File: src/rtl/ahb_slave_mux_if.sv
`default_nettype none
// +------------------------------------------------------------------------+
// | Module   : ahb_slave_mux_if                                            |
// | Purpose  : Bus bundle between decoder/slaves/master and the AHB-Lite   |
// |            response multiplexer.                                       |
// | Revision : 1.0  initial release                                        |
// +------------------------------------------------------------------------+
interface ahb_slave_mux_if #(
  parameter int DATA_WIDTH = 32,
  parameter int NUM_SLAVES = 3,
  parameter int CNT_WIDTH  = 8
);
  logic [NUM_SLAVES-1:0]            HSEL;
  logic [1:0]                       HTRANS;
  logic [NUM_SLAVES*DATA_WIDTH-1:0] HRDATA_S;
  logic [NUM_SLAVES-1:0]            HRESP_S;
  logic [NUM_SLAVES-1:0]            HREADYOUT_S;
  logic [DATA_WIDTH-1:0]            HRDATA;
  logic                             HRESP;
  logic                             HREADY;
  logic [CNT_WIDTH-1:0]             ERR_COUNT;

  // Multiplexer side: consumes decode/slave signals, drives the master response.
  modport slave (
    input  HSEL, HTRANS, HRDATA_S, HRESP_S, HREADYOUT_S,
    output HRDATA, HRESP, HREADY, ERR_COUNT
  );

  // Environment side: decoder, slaves and master.
  modport master (
    output HSEL, HTRANS, HRDATA_S, HRESP_S, HREADYOUT_S,
    input  HRDATA, HRESP, HREADY, ERR_COUNT
  );
endinterface
`default_nettype wire

File: src/rtl/ahb_slave_mux.sv
`default_nettype none
// +------------------------------------------------------------------------+
// | Module   : ahb_slave_mux                                               |
// | Purpose  : AHB-Lite slave-to-master response multiplexer with a        |
// |            built-in default slave that answers empty or ambiguous      |
// |            decodes with a two-cycle ERROR and counts them.             |
// | Revision : 1.0  initial release                                        |
// +------------------------------------------------------------------------+
module ahb_slave_mux #(
  parameter int DATA_WIDTH = 32,
  parameter int NUM_SLAVES = 3,
  parameter int CNT_WIDTH  = 8
) (
  input  logic            HCLK,
  input  logic            HRESETn,
  ahb_slave_mux_if.slave  bus
);

  localparam logic [1:0] c_idle = 2'd0;
  localparam logic [1:0] c_err1 = 2'd1;
  localparam logic [1:0] c_err2 = 2'd2;

  logic [1:0]            state_q, state_d;
  logic [NUM_SLAVES-1:0] sel_q, sel_d;
  logic [CNT_WIDTH-1:0]  cnt_q, cnt_d;

  logic [NUM_SLAVES-1:0] w_hsel_m1;
  logic                  w_hsel_onehot;
  logic [DATA_WIDTH-1:0] w_mux_data;
  logic                  w_mux_resp;
  logic                  w_mux_ready;
  logic [DATA_WIDTH-1:0] w_hrdata;
  logic                  w_hresp;
  logic                  w_hready;

  // A vector is one-hot when it is non-zero and clearing its lowest set bit leaves zero.
  assign w_hsel_m1     = bus.HSEL - NUM_SLAVES'(1);
  assign w_hsel_onehot = (bus.HSEL != '0) && ((bus.HSEL & w_hsel_m1) == '0);

  // AND-OR select of the slave chosen in the previous address phase; sel_q is one-hot or zero.
  always_comb begin
    w_mux_data  = '0;
    w_mux_resp  = 1'b0;
    w_mux_ready = 1'b0;
    for (int i = 0; i < NUM_SLAVES; i++) begin
      if (sel_q[i]) begin
        w_mux_data  = w_mux_data | bus.HRDATA_S[i*DATA_WIDTH +: DATA_WIDTH];
        w_mux_resp  = w_mux_resp | bus.HRESP_S[i];
        w_mux_ready = w_mux_ready | bus.HREADYOUT_S[i];
      end
    end
  end

  // Data-phase response: routed slave, zero-wait OKAY, or the two error cycles.
  always_comb begin
    w_hrdata = '0;
    w_hresp  = 1'b0;
    w_hready = 1'b1;
    case (state_q)
      c_idle: begin
        if (sel_q != '0) begin
          w_hrdata = w_mux_data;
          w_hresp  = w_mux_resp;
          w_hready = w_mux_ready;
        end
      end
      c_err1: begin
        w_hresp  = 1'b1;
        w_hready = 1'b0;
      end
      c_err2: begin
        w_hresp  = 1'b1;
        w_hready = 1'b1;
      end
      default: begin
        w_hrdata = '0;
        w_hresp  = 1'b0;
        w_hready = 1'b1;
      end
    endcase
  end

  assign bus.HRDATA    = w_hrdata;
  assign bus.HRESP     = w_hresp;
  assign bus.HREADY    = w_hready;
  assign bus.ERR_COUNT = cnt_q;

  // Address-phase capture while HREADY is high; ERR1 always advances to ERR2.
  always_comb begin
    state_d = state_q;
    sel_d   = sel_q;
    cnt_d   = cnt_q;
    if (state_q == c_err1) begin
      state_d = c_err2;
    end else if (w_hready) begin
      if (bus.HTRANS[1]) begin
        if (w_hsel_onehot) begin
          sel_d   = bus.HSEL;
          state_d = c_idle;
        end else begin
          sel_d   = '0;
          state_d = c_err1;
          if (cnt_q != '1) begin
            cnt_d = cnt_q + CNT_WIDTH'(1);
          end
        end
      end else begin
        sel_d   = '0;
        state_d = c_idle;
      end
    end
  end

  // State registers with asynchronous reset abandoning any transfer in flight.
  always_ff @(posedge HCLK or negedge HRESETn) begin
    if (!HRESETn) begin
      state_q <= c_idle;
      sel_q   <= '0;
      cnt_q   <= '0;
    end else begin
      state_q <= state_d;
      sel_q   <= sel_d;
      cnt_q   <= cnt_d;
    end
  end

endmodule
`default_nettype wire
File: src/flat_wrapper.sv
// flat-port wrapper written by rule: the top's interface ports become plain ports
module ahb_slave_mux_flat 
#(
  parameter int DATA_WIDTH = 32,
  parameter int NUM_SLAVES = 3,
  parameter int CNT_WIDTH  = 8
)
  (HCLK, HRESETn, bus_HSEL, bus_HTRANS, bus_HRDATA_S, bus_HRESP_S, bus_HREADYOUT_S, bus_HRDATA, bus_HRESP, bus_HREADY, bus_ERR_COUNT);
  ahb_slave_mux_if #(.DATA_WIDTH(DATA_WIDTH), .NUM_SLAVES(NUM_SLAVES), .CNT_WIDTH(CNT_WIDTH)) bus_i ();
  input  logic HCLK;
  input  logic HRESETn;
  input wire logic [$bits(bus_i.HSEL)-1:0] bus_HSEL;
  input wire logic [$bits(bus_i.HTRANS)-1:0] bus_HTRANS;
  input wire logic [$bits(bus_i.HRDATA_S)-1:0] bus_HRDATA_S;
  input wire logic [$bits(bus_i.HRESP_S)-1:0] bus_HRESP_S;
  input wire logic [$bits(bus_i.HREADYOUT_S)-1:0] bus_HREADYOUT_S;
  output wire logic [$bits(bus_i.HRDATA)-1:0] bus_HRDATA;
  output wire logic [$bits(bus_i.HRESP)-1:0] bus_HRESP;
  output wire logic [$bits(bus_i.HREADY)-1:0] bus_HREADY;
  output wire logic [$bits(bus_i.ERR_COUNT)-1:0] bus_ERR_COUNT;
  assign bus_i.HSEL = bus_HSEL;
  assign bus_i.HTRANS = bus_HTRANS;
  assign bus_i.HRDATA_S = bus_HRDATA_S;
  assign bus_i.HRESP_S = bus_HRESP_S;
  assign bus_i.HREADYOUT_S = bus_HREADYOUT_S;
  assign bus_HRDATA = bus_i.HRDATA;
  assign bus_HRESP = bus_i.HRESP;
  assign bus_HREADY = bus_i.HREADY;
  assign bus_ERR_COUNT = bus_i.ERR_COUNT;
  ahb_slave_mux #(.DATA_WIDTH(DATA_WIDTH), .NUM_SLAVES(NUM_SLAVES), .CNT_WIDTH(CNT_WIDTH)) u_core (.HCLK(HCLK), .HRESETn(HRESETn), .bus(bus_i));
endmodule
File: config.mk
export PLATFORM = asap7
export DESIGN_NAME = ahb_slave_mux_flat
export DESIGN_NICKNAME = d
export VERILOG_FILES = /design/src/rtl/ahb_slave_mux_if.sv /design/src/rtl/ahb_slave_mux.sv /design/src/flat_wrapper.sv
export SDC_FILE = /design/constraint.sdc
export NUM_CORES = 1
export LEC_CHECK = 0
export BUFFER_PORTS_ARGS = -buffer_cell BUFx2_ASAP7_75t_R
export CAP_MARGIN = 20
export CORE_MARGIN = 0.75
export CORE_UTILIZATION = 40
export CORNER = BC
export CTS_BUF_LIST = BUFx4_ASAP7_75t_R BUFx8_ASAP7_75t_R
export DETAILED_ROUTE_END_ITERATION = 7
export PLACE_DENSITY = 0.9
export SYNTH_ARGS = -nofsm -noshare
export SYNTH_HDL_FRONTEND = slang
export SYNTH_SLANG_ARGS = --single-unit
export TNS_END_PERCENT = 20
File: constraint.sdc
# times in ps, capacitances in fF
create_clock -name HCLK -period 195 [get_ports HCLK]
set_input_delay 0 -clock HCLK [delete_from_list [all_inputs] [get_ports HCLK]]
set_output_delay 0 -clock HCLK [all_outputs]
set_load 0.5 [all_outputs]
==> results.json, run 1 <==
{
  "status": "complete, no violations",
  "synth_seq_cells": 13,
  "path_cells": "INVx1 > BUFx5 > AO222x2 > AND2x2 > BUFx2",
  "avgSynthCellArea_um2": 0.1315,
  "fin_crit_sh_pct": 96.51,
  "r2r-start": "u_core.bus.ERR_COUNT[0]$_DFFE_PN0P_",
  "floorplan.rows": 26,
  "ys_warn_count": 1,
  "place_area_um2": 32.81,
  "start_util_pct": 40.78,
  "syn_to_final_growth_pct": 70.19,
  "synth_comb_area_leader": "compound AO/OA/AOI/OAI gates",
  "grt_pass1_wl_um": 1136,
  "cp_data_arrival_time_ps": 188,
  "cts_buffers": 3,
  "fin_ws_ps": 6.811,
  "cp_slowest_cell": "DFFASRHQNx1",
  "required_ps": 195,
  "seq_area_frac_synth_pct": 24.33,
  "yosysUniqueCellTypes": 26,
  "worstSetupEndpointType": "output pin",
  "grt_usage_pct": 11.69,
  "max_freq_mhz": 5314,
  "die_area_um2": 74.22,
  "critPathBufInv": 3,
  "holdPathStages": 5,
  "insertion_delay_ps": 36,
  "hpwl_um": 564.1,
  "drcViolationCount": 0,
  "nNetsFinal": 438,
  "maxCapViolCount": 0,
  "wl_um": 721,
  "slew_headroom_pct": 73.69,
  "mostFrequentLayoutCell": "BUFx2",
  "reg2reg_slack_ps": 11,
  "min_from": "bus_HTRANS[1]",
  "synth_compound_area_share_pct": 37.15,
  "netlist_area_um2": 20.25,
  "power.density_nw_per_um2": 15900,
  "reg2reg_to": "u_core.bus.ERR_COUNT[4]$_DFFE_PN0P_",
  "grt_max_degree": 34,
  "final_cell_area_um2": 34.47,
  "pre_cts_ws_ps": 17.65,
  "dr.pass1.iters": 4,
  "rsz0062_at_grt": "yes",
  "clock_skew_ps": 1.539,
  "tightest_slew_ps": 84.20,
  "ir_worst_vdd_mv": 3.667,
  "layout_common_cells": "161 x BUFx2, 36 x AND2x2, 32 x AO222x2",
  "ant_nets": 0,
  "fp.coreArea_um2": 49.66,
  "routedWlPerCell_um": 1.897,
  "synth-simple-area-share_pct": 25.41,
  "tritoncts_num_sinks": 13,
  "crit_family": "buffers and inverters",
  "io_pins": 151,
  "cts_root_buf": "BUFx4",
  "leakage_nw": 21.68,
  "vias_per_cell": 6.545,
  "path_clk_slew_ps": 13,
  "holdWs_ps": 10.66,
  "syn_inst": 154,
  "grt_remaining_overflow": 0,
  "crit_type": "flop to output pin",
  "cts_buffer_depth": 2,
  "critPathMaxFanout": 33,
  "hold_end": "u_core.bus.ERR_COUNT[0]$_DFFE_PN0P_",
  "multi_input_area_um2": 13.53,
  "slew_violations": 0,
  "crit_path_start_kind": "flop",
  "fill_cells": 255,
  "slowest_delay_ps": 43,
  "dieHeight_um": 8.615,
  "regArea_um2": 4.928,
  "io_buffers": 149,
  "report.final.setup_viol": 0,
  "drive_above_1_share_pct": 76.22,
  "drt_iter0_markers": 52,
  "tns_ps": 0,
  "synth-adder-area-share_pct": 0,
  "die_w_um": 8.615,
  "period_needed_ps": 188.2,
  "insertedDiodeCount": 0,
  "h-tree-depth": 1,
  "final_hold_viol_count": 0,
  "gp_congestion": 0.5711,
  "tritoncts": "built",
  "reg2regPathDepth": 5,
  "worstHoldPathType": "input pin to flop",
  "num_vias": 2487,
  "grt_pass1_vias": 2495,
  "synth_xor_area_share_pct": 4.248
}
## kinds of logic after synthesis
| group | Yosys count |
|---|---|
| xor+xnor | 5 |
| buf+inv | 31 |
| other cells | 1 |
| flops | 13 |
| simple gates | 56 |
| compound gates | 48 |
## synth_stat cells
master,n,area share (%)
AND2x2,36,16
AND3x1,2,0.86
AND3x2,3,1.5
AND4x1,4,2.0
AND5x1,1,0.58
AO21x1,5,2.2
AO222x2,32,28
AO22x1,2,1.3
AOI211x1,1,0.86
AOI21x1,3,1.7
BUFx2,12,4.3
BUFx3,1,0.43
DFFASRHQNx1,13,24
INVx1,18,3.9
NAND2x1,1,0.43
NAND3x1,1,0.79
NOR2x1,6,2.6
OA21x2,1,0.50
OA22x2,1,0.72
OA31x2,1,1.1
OAI21x1,2,1.2
OR4x1,1,0.50
OR5x1,1,0.58
TIEHIx1,1,0.22
XNOR2x1,4,3.5
XNOR2x2,1,0.79
## registers in the layout, indices dropped and copies added, names as in the netlist
signal                cells
u_core.bus.ERR_COUNT      8
u_core.sel_q              3
u_core.state_q            2
## area by class of cell
type                    count  share of cell area [%]
clock buffers               4                   1.184
tie cells                  13                   1.650
flip-flops and latches     13                   14.30
well taps                  52                   4.399
multi-input cells         109                   39.26
repair buffers            171                   36.93
inverters                  18                   2.284
## routing by layer
layer  global-route usage, %  up-vias  wire length (um)
M7                         0        -                 0
M6                         0        0                 0
M5                     5.947        0                58
M4                     3.460       78                94
M3                     22.82      250               327
M2                     24.79     1230               239
M1                         -      929                 -
## report_power, final
part / total (mW) / internal, mW / switching [mW] / leakage (nW)
Clock: 0.0804 / 0.0487 / 0.0317 / 0.304
Sequential: 0.137 / 0.118 / 0.0189 / 1.50
Combinational: 0.331 / 0.193 / 0.138 / 19.9
## what timing repair did
action                                  in CTS  in global routing
endpoints found under the setup margin      32                 32
endpoints found under the hold margin       18                  0
hold buffers                                12                  0
gates resized for setup                      2                  4
pin swaps                                    0                  4
setup buffers                                1                  2
## metrics by stage
stage	power (mW)	util (%)	instances
after floorplan	0.3287	-	166
after global placement	0.4566	66.06	361
after detailed placement	0.4602	66.06	361
after CTS	0.5463	68.94	378
after global routing	0.5690	69.41	380
final	0.5481	69.41	380
## how the worst max path moves through the flow
stage	start	to	slack (ps)	cells after the start
floorplan	u_core.bus.ERR_COUNT[1]$_DFFE_PN0P_	u_core.bus.ERR_COUNT[4]$_DFFE_PN0P_	15	5
global placement	u_core.bus.ERR_COUNT[0]$_DFFE_PN0P_	u_core.bus.ERR_COUNT[4]$_DFFE_PN0P_	20	5
detailed placement	u_core.bus.ERR_COUNT[0]$_DFFE_PN0P_	u_core.bus.ERR_COUNT[4]$_DFFE_PN0P_	18	5
CTS	u_core.sel_q[1]$_DFFE_PN0P_	bus_HRDATA[0]	0.4	5
global route	u_core.sel_q[2]$_DFFE_PN0P_	bus_HRDATA[13]	2	5
finish	u_core.sel_q[2]$_DFFE_PN0P_	bus_HRDATA[13]	7	5
## tightest hold or removal path, delay by kind of cell
| kind | cells | cell delay, ps |
|---|---|---|
| AOI/OAI and AO/OA | 1 | 9 |
| and+or+nand+nor | 2 | 23 |
| buffers and inverters | 2 | 26 |
Note: power is estimated with default switching activity, not from simulation.
==> run 2, diff against run 1 <==
- clock period: 195 -> 190 ps (I/O delays scaled with it)
==> run 2 against run 1 <==
Net effect:
- first-iteration DRC count grew 5.8%
- sequential share of layout area shrank 0.13 points
- wire length shrank 0.55%
- highest routed layer unchanged
- total power grew 3.9%
- the flow now finishes with violations (hold timing)
- worst hold slack lost 12 ps
- die area is the same
- clock skew grew 0.39 ps
==> results.json, run 2 (same netlist as run 1, synthesis figures left out) <==
{
  "status": "finished with violations",
  "violations": "hold timing",
  "intPower_uw": 373.1,
  "hpwl_um": 575.3,
  "holdWs_ps": -1.157,
  "worstHoldPathType": "input pin to async pin",
  "reg2reg_slack_ps": 10,
  "pre_cts_ws_ps": 12.29,
  "vias_per_cell": 6.589,
  "routedWlPerCell_um": 1.887,
  "fin_ws_ps": 1.658,
  "die_w_um": 8.615,
  "drt_iter0_markers": 55,
  "cp_data_arrival_time_ps": 188,
  "cts_buffers": 3,
  "cts_root_buf": "BUFx4",
  "fp.coreArea_um2": 49.66,
  "grt_pass1_wl_um": 1120,
  "clock_skew_ps": 1.925,
  "grt_usage_pct": 11.52,
  "mostFrequentLayoutCell": "BUFx2",
  "switching_share_pct": 34.51,
  "switching_power_uw": 196.6,
  "period_needed_ps": 188.3,
  "final_hold_viol_count": 7,
  "crit_path_start_kind": "flop",
  "tritoncts_num_sinks": 13,
  "slew_violations": 0,
  "grt_pass1_vias": 2413,
  "leakage_nw": 22.27,
  "worstSetupEndpointType": "output pin",
  "rsz0062_at_grt": "yes",
  "required_ps": 190,
  "largest_reg_flops": 8,
  "dr.pass1.iters": 4,
  "floorplan.rows": 26,
  "ir_worst_vdd_mv": 3.766,
  "tritoncts": "built",
  "drive_above_1_share_pct": 76.22,
  "wl_um": 717,
  "max_freq_mhz": 5309,
  "drcViolationCount": 0,
  "grt_remaining_overflow": 0,
  "p_seq_share_pct": 24.7,
  "fin_crit_sh_pct": 99.13,
  "h-tree-depth": 1,
  "wl_m2_um": 237,
  "report.final.setup_viol": 0,
  "layout_common_cells": "156 x BUFx2, 35 x AND2x2, 32 x AO222x2",
  "dieHeight_um": 8.615,
  "gp_congestion": 0.5675,
  "tightest_slew_ps": 44.88,
  "critPathMaxFanout": 33,
  "grt_max_degree": 34,
  "wl_m3_um": 336,
  "io_pins": 151,
  "insertedDiodeCount": 0,
  "cts_buffer_depth": 2,
  "path_clk_slew_ps": 13,
  "clock_power_share_pct": 14.7,
  "maxCapViolCount": 0,
  "wl_m4_um": 94,
  "io_buffers": 149,
  "slew_headroom_pct": 85.97,
  "combPwrFrac_pct": 60.6,
  "power.density_nw_per_um2": 16380,
  "num_vias": 2504,
  "ant_nets": 0,
  "insertion_delay_ps": 37,
  "crit_type": "flop to output pin",
  "syn_to_final_growth_pct": 71.70,
  "nNetsFinal": 438,
  "start_util_pct": 40.78,
  "die_area_um2": 74.22
}
run 2: changes by cell type in the layout (fill, tap and decap cells not counted):
cell | before | now
BUFx3 | 7 | 12
BUFx10 | 0 | 2
BUFx5 | 1 | 0
AND2x2 | 36 | 35
BUFx4f | 1 | 0
AND2x4 | 0 | 1
BUFx2 | 161 | 156
run 2: cell type report:
class                   instances  area (um2)
tie cells                      13      0.5686
multi-input cells             109       13.59
clock buffers                   4      0.4082
fillers                       251       14.89
flip-flops and latches         13       4.928
well taps                      52       1.516
repair buffers                171       12.98
inverters                      18      0.7873
run 2: final timing paths:
path,from,endpoint,cells past startpoint
max,u_core.sel_q[1]$_DFFE_PN0P_,bus_HRDATA[17],5
min,HRESETn,u_core.bus.ERR_COUNT[6]$_DFFE_PN0P_,4
max reg2reg,u_core.bus.ERR_COUNT[0]$_DFFE_PN0P_,u_core.bus.ERR_COUNT[4]$_DFFE_PN0P_,5
min reg2reg,u_core.bus.ERR_COUNT[7]$_DFFE_PN0P_,u_core.bus.ERR_COUNT[7]$_DFFE_PN0P_,1
max in group asynchronous,HRESETn,u_core.bus.ERR_COUNT[4]$_DFFE_PN0P_,4
min in group HCLK,bus_HTRANS[1],u_core.bus.ERR_COUNT[0]$_DFFE_PN0P_,5
run 2: power groups by stage:
stage	clock (mW)	sequential, mW	combinational (mW)
floorplan	0	0.150	0.188
global placement	0	0.141	0.328
detailed placement	0	0.143	0.332
CTS	0.0834	0.141	0.338
global route	0.0881	0.143	0.361
finish	0.0840	0.141	0.345
run 2: layer usage:
layer	vias up	GRT usage, %	share of wire, %
M1	931	-	-
M2	1260	24.80	33
M3	239	22.78	47
M4	74	3.460	13
M5	0	5.023	6.8
M6	0	0	0
M7	-	0	0
run 2: timing repair:
item,in CTS,in global routing
endpoints found under the setup margin,32,33
endpoints found under the hold margin,18,0
hold buffers,11,0
gates resized for setup,6,10
pin swaps,0,6
setup buffers,0,3
run 2: critical path, cell delays in order, from the launching register on:
cell	delay (ps)
DFFASRHQNx1	47
INVx1	12
BUFx6f	21
AO222x2	36
AND2x2	14
BUFx2	13
run 2: metrics by stage:
stage	instances	utilization, %	cell area, um2	total power [mW]	TNS (ps)
floorplan	166	-	20.78	0.3373	0
global placement	362	66.24	32.89	0.4694	0
detailed placement	362	66.24	32.89	0.4749	0
CTS	377	68.91	34.22	0.5621	0
global route	380	70.02	34.77	0.5916	-53.11
finish	380	70.02	34.77	0.5697	0
==> run 3, diff against run 2 <==
- ABC_AREA: not set -> 1
- CORE_UTILIZATION: 40 -> 44
- HOLD_SLACK_MARGIN: not set -> 12.0
- PLACE_DENSITY: 0.9 -> 0.91
==> run 3 against run 2 <==
Net effect:
- the flow now finishes without violations
- total power grew 95%
- critical path depth grew 1
- non-clock buffer count grew 9
- sequential power grew 4%
- worst hold slack gained 14 ps
- sequential share of layout area shrank 2.1 points
- via count grew 13%
==> results.json, run 3 <==
{
  "status": "complete, no violations",
  "crit_path_start_kind": "flop",
  "power.density_nw_per_um2": 27210,
  "syn_inst": 212,
  "async_reset_ff_share_pct": 100.0,
  "synth_seq_cells": 13,
  "grt_usage_pct": 11.45,
  "seq_area_frac_synth_pct": 19.25,
  "insertion_delay_ps": 37,
  "grt_pass1_vias": 2752,
  "mostFrequentLayoutCell": "BUFx2",
  "synth_top_area_share_pct": 19.25,
  "wl_m2_um": 267,
  "required_ps": 190,
  "worstHoldPathType": "input pin to flop",
  "leakage_nw": 24.03,
  "report.final.setup_viol": 0,
  "clock_skew_ps": 1.929,
  "cts_buffer_depth": 2,
  "ir_worst_vdd_mv": 6.008,
  "h-tree-depth": 1,
  "final_hold_viol_count": 0,
  "hpwl_um": 622.6,
  "yosys-top-cells-count": "34 x AND2x2, 34 x AO21x1, 33 x AO22x1, 13 x DFFASRHQNx1",
  "drive_above_1_share_pct": 62.53,
  "insertedDiodeCount": 0,
  "final_cell_area_um2": 40.91,
  "fin_crit_sh_pct": 99.39,
  "syn_to_final_growth_pct": 59.80,
  "worstSetupEndpointType": "output pin",
  "io_buffers": 149,
  "synth_ff_type": "DFFASRHQNx1",
  "wl_m4_um": 100,
  "ant_nets": 0,
  "fp.coreArea_um2": 57.56,
  "cts_root_buf": "BUFx4",
  "drcViolationCount": 0,
  "routedWlPerCell_um": 1.758,
  "tns_ps": 0,
  "grt_max_degree": 35,
  "holdPathStages": 5,
  "vias_per_cell": 6.279,
  "ys_warn_count": 1,
  "yosysTopAreaCell": "DFFASRHQNx1",
  "min_from": "bus_HREADYOUT_S[2]",
  "max_freq_mhz": 5295,
  "drt_iter0_markers": 22,
  "start_util_pct": 44.48,
  "r2r-start": "u_core.sel_q[0]$_DFFE_PN0P_",
  "rsz0062_at_grt": "yes",
  "crit_type": "flop to output pin",
  "total_power_mw": 1.113,
  "cp_data_arrival_time_ps": 189,
  "tritoncts": "built",
  "tightest_slew_ps": 58.75,
  "slew_violations": 0,
  "period_needed_ps": 188.9,
  "maxCapViolCount": 0,
  "num_vias": 2832,
  "regArea_um2": 4.928,
  "slowest_delay_ps": 45,
  "dr.pass1.iters": 4,
  "netlist_area_um2": 25.60,
  "fill_cells": 298,
  "crit_start": "u_core.sel_q[0]$_DFFE_PN0P_",
  "path_cells": "INVx2 > BUFx6f > AO22x1 > AO21x1 > AND2x2 > BUFx2",
  "die_w_um": 9.128,
  "avgSynthCellArea_um2": 0.1208,
  "tritoncts_num_sinks": 13,
  "io_pins": 151,
  "largest_reg_flops": 8,
  "holdWs_ps": 13.08,
  "dieHeight_um": 9.128,
  "cp_slowest_cell": "DFFASRHQNx1",
  "grt_pass1_wl_um": 1260,
  "wl_m3_um": 376,
  "reg2regPathDepth": 9,
  "grt_remaining_overflow": 0,
  "wl_um": 793,
  "yosysUniqueCellTypes": 26,
  "cts_buffers": 3,
  "die_area_um2": 83.32,
  "multi_input_area_um2": 18.50,
  "floorplan.rows": 28,
  "reg2reg_slack_ps": 5,
  "path_clk_slew_ps": 14,
  "synth.area.top_cells": "DFFASRHQNx1 19%, AO22x1 17%, AND2x2 12%",
  "layout_common_cells": "167 x BUFx2, 34 x AO21x1, 34 x AND2x2",
  "slew_headroom_pct": 81.64,
  "fin_util_pct": 71.07,
  "gp_congestion": 0.5569,
  "critPathMaxFanout": 34,
  "nNetsFinal": 505,
  "place_area_um2": 38.24
}
[run 3: path summary, 6_finish.rpt]
check,end
max,bus_HRDATA[24]
min,u_core.bus.ERR_COUNT[7]$_DFFE_PN0P_
max reg2reg,u_core.bus.ERR_COUNT[6]$_DFFE_PN0P_
min reg2reg,u_core.bus.ERR_COUNT[7]$_DFFE_PN0P_
max in group asynchronous,u_core.bus.ERR_COUNT[5]$_DFFE_PN0P_
min in group asynchronous,u_core.bus.ERR_COUNT[4]$_DFFE_PN0P_
[run 3: repair_timing]
item / 4_1_cts / 5_1_grt
hold buffers: 20 / 0
setup endpoints to repair: 33 / 37
hold endpoints to repair: 18 / 0
pin swaps: 0 / 1
setup buffers: 4 / 1
gates resized for setup: 3 / 9
[run 3: layer usage]
metal | track usage (%) | share of wire (%) | up-vias
M1 | - | - | 1091
M2 | 24.19 | 34 | 1436
M3 | 23.58 | 47 | 237
M4 | 3.404 | 13 | 68
M5 | 4.271 | 6.2 | 0
M6 | 0 | 0 | 0
M7 | 0 | 0 | -
[run 3: per-stage QoR]
stage               cells  setup WS, ps
finish                451         1.150
global route          451        -2.831
CTS                   450         1.467
detailed placement    422         17.59
global placement      422         21.23
floorplan             224         27.86
[run 3: worst max-delay path: cells and delay by family (launching register included)]
family	cells	cell delay, ps
flops	1	45
compound gates	2	42
buf+inv	3	41
simple gates	1	14
[run 3: area by class of cell]
type | count | area share [%]
multi-input combinational | 162 | 45.22
tap | 56 | 3.991
clock buffer | 3 | 0.7484
inverter | 23 | 2.922
sequential | 13 | 12.05
tie | 13 | 1.390
timing repair buffer | 180 | 33.54
clock inverter | 1 | 0.1426
[run 3: kinds of logic (layout without fill, tap and decap cells)]
group           after synthesis  after routing  synth area share, %
flops                        13             13                19.25
other cells                   1             13               0.1708
simple gates                 73             73                32.12
xor+xnor                      4              4                2.506
compound gates               85             85                37.53
buf+inv                      36            207                8.428
[run 3: power breakdown]
group          internal [mW]  switching, mW
Clock                 0.0394         0.0369
Sequential             0.118         0.0282
Combinational          0.500          0.390
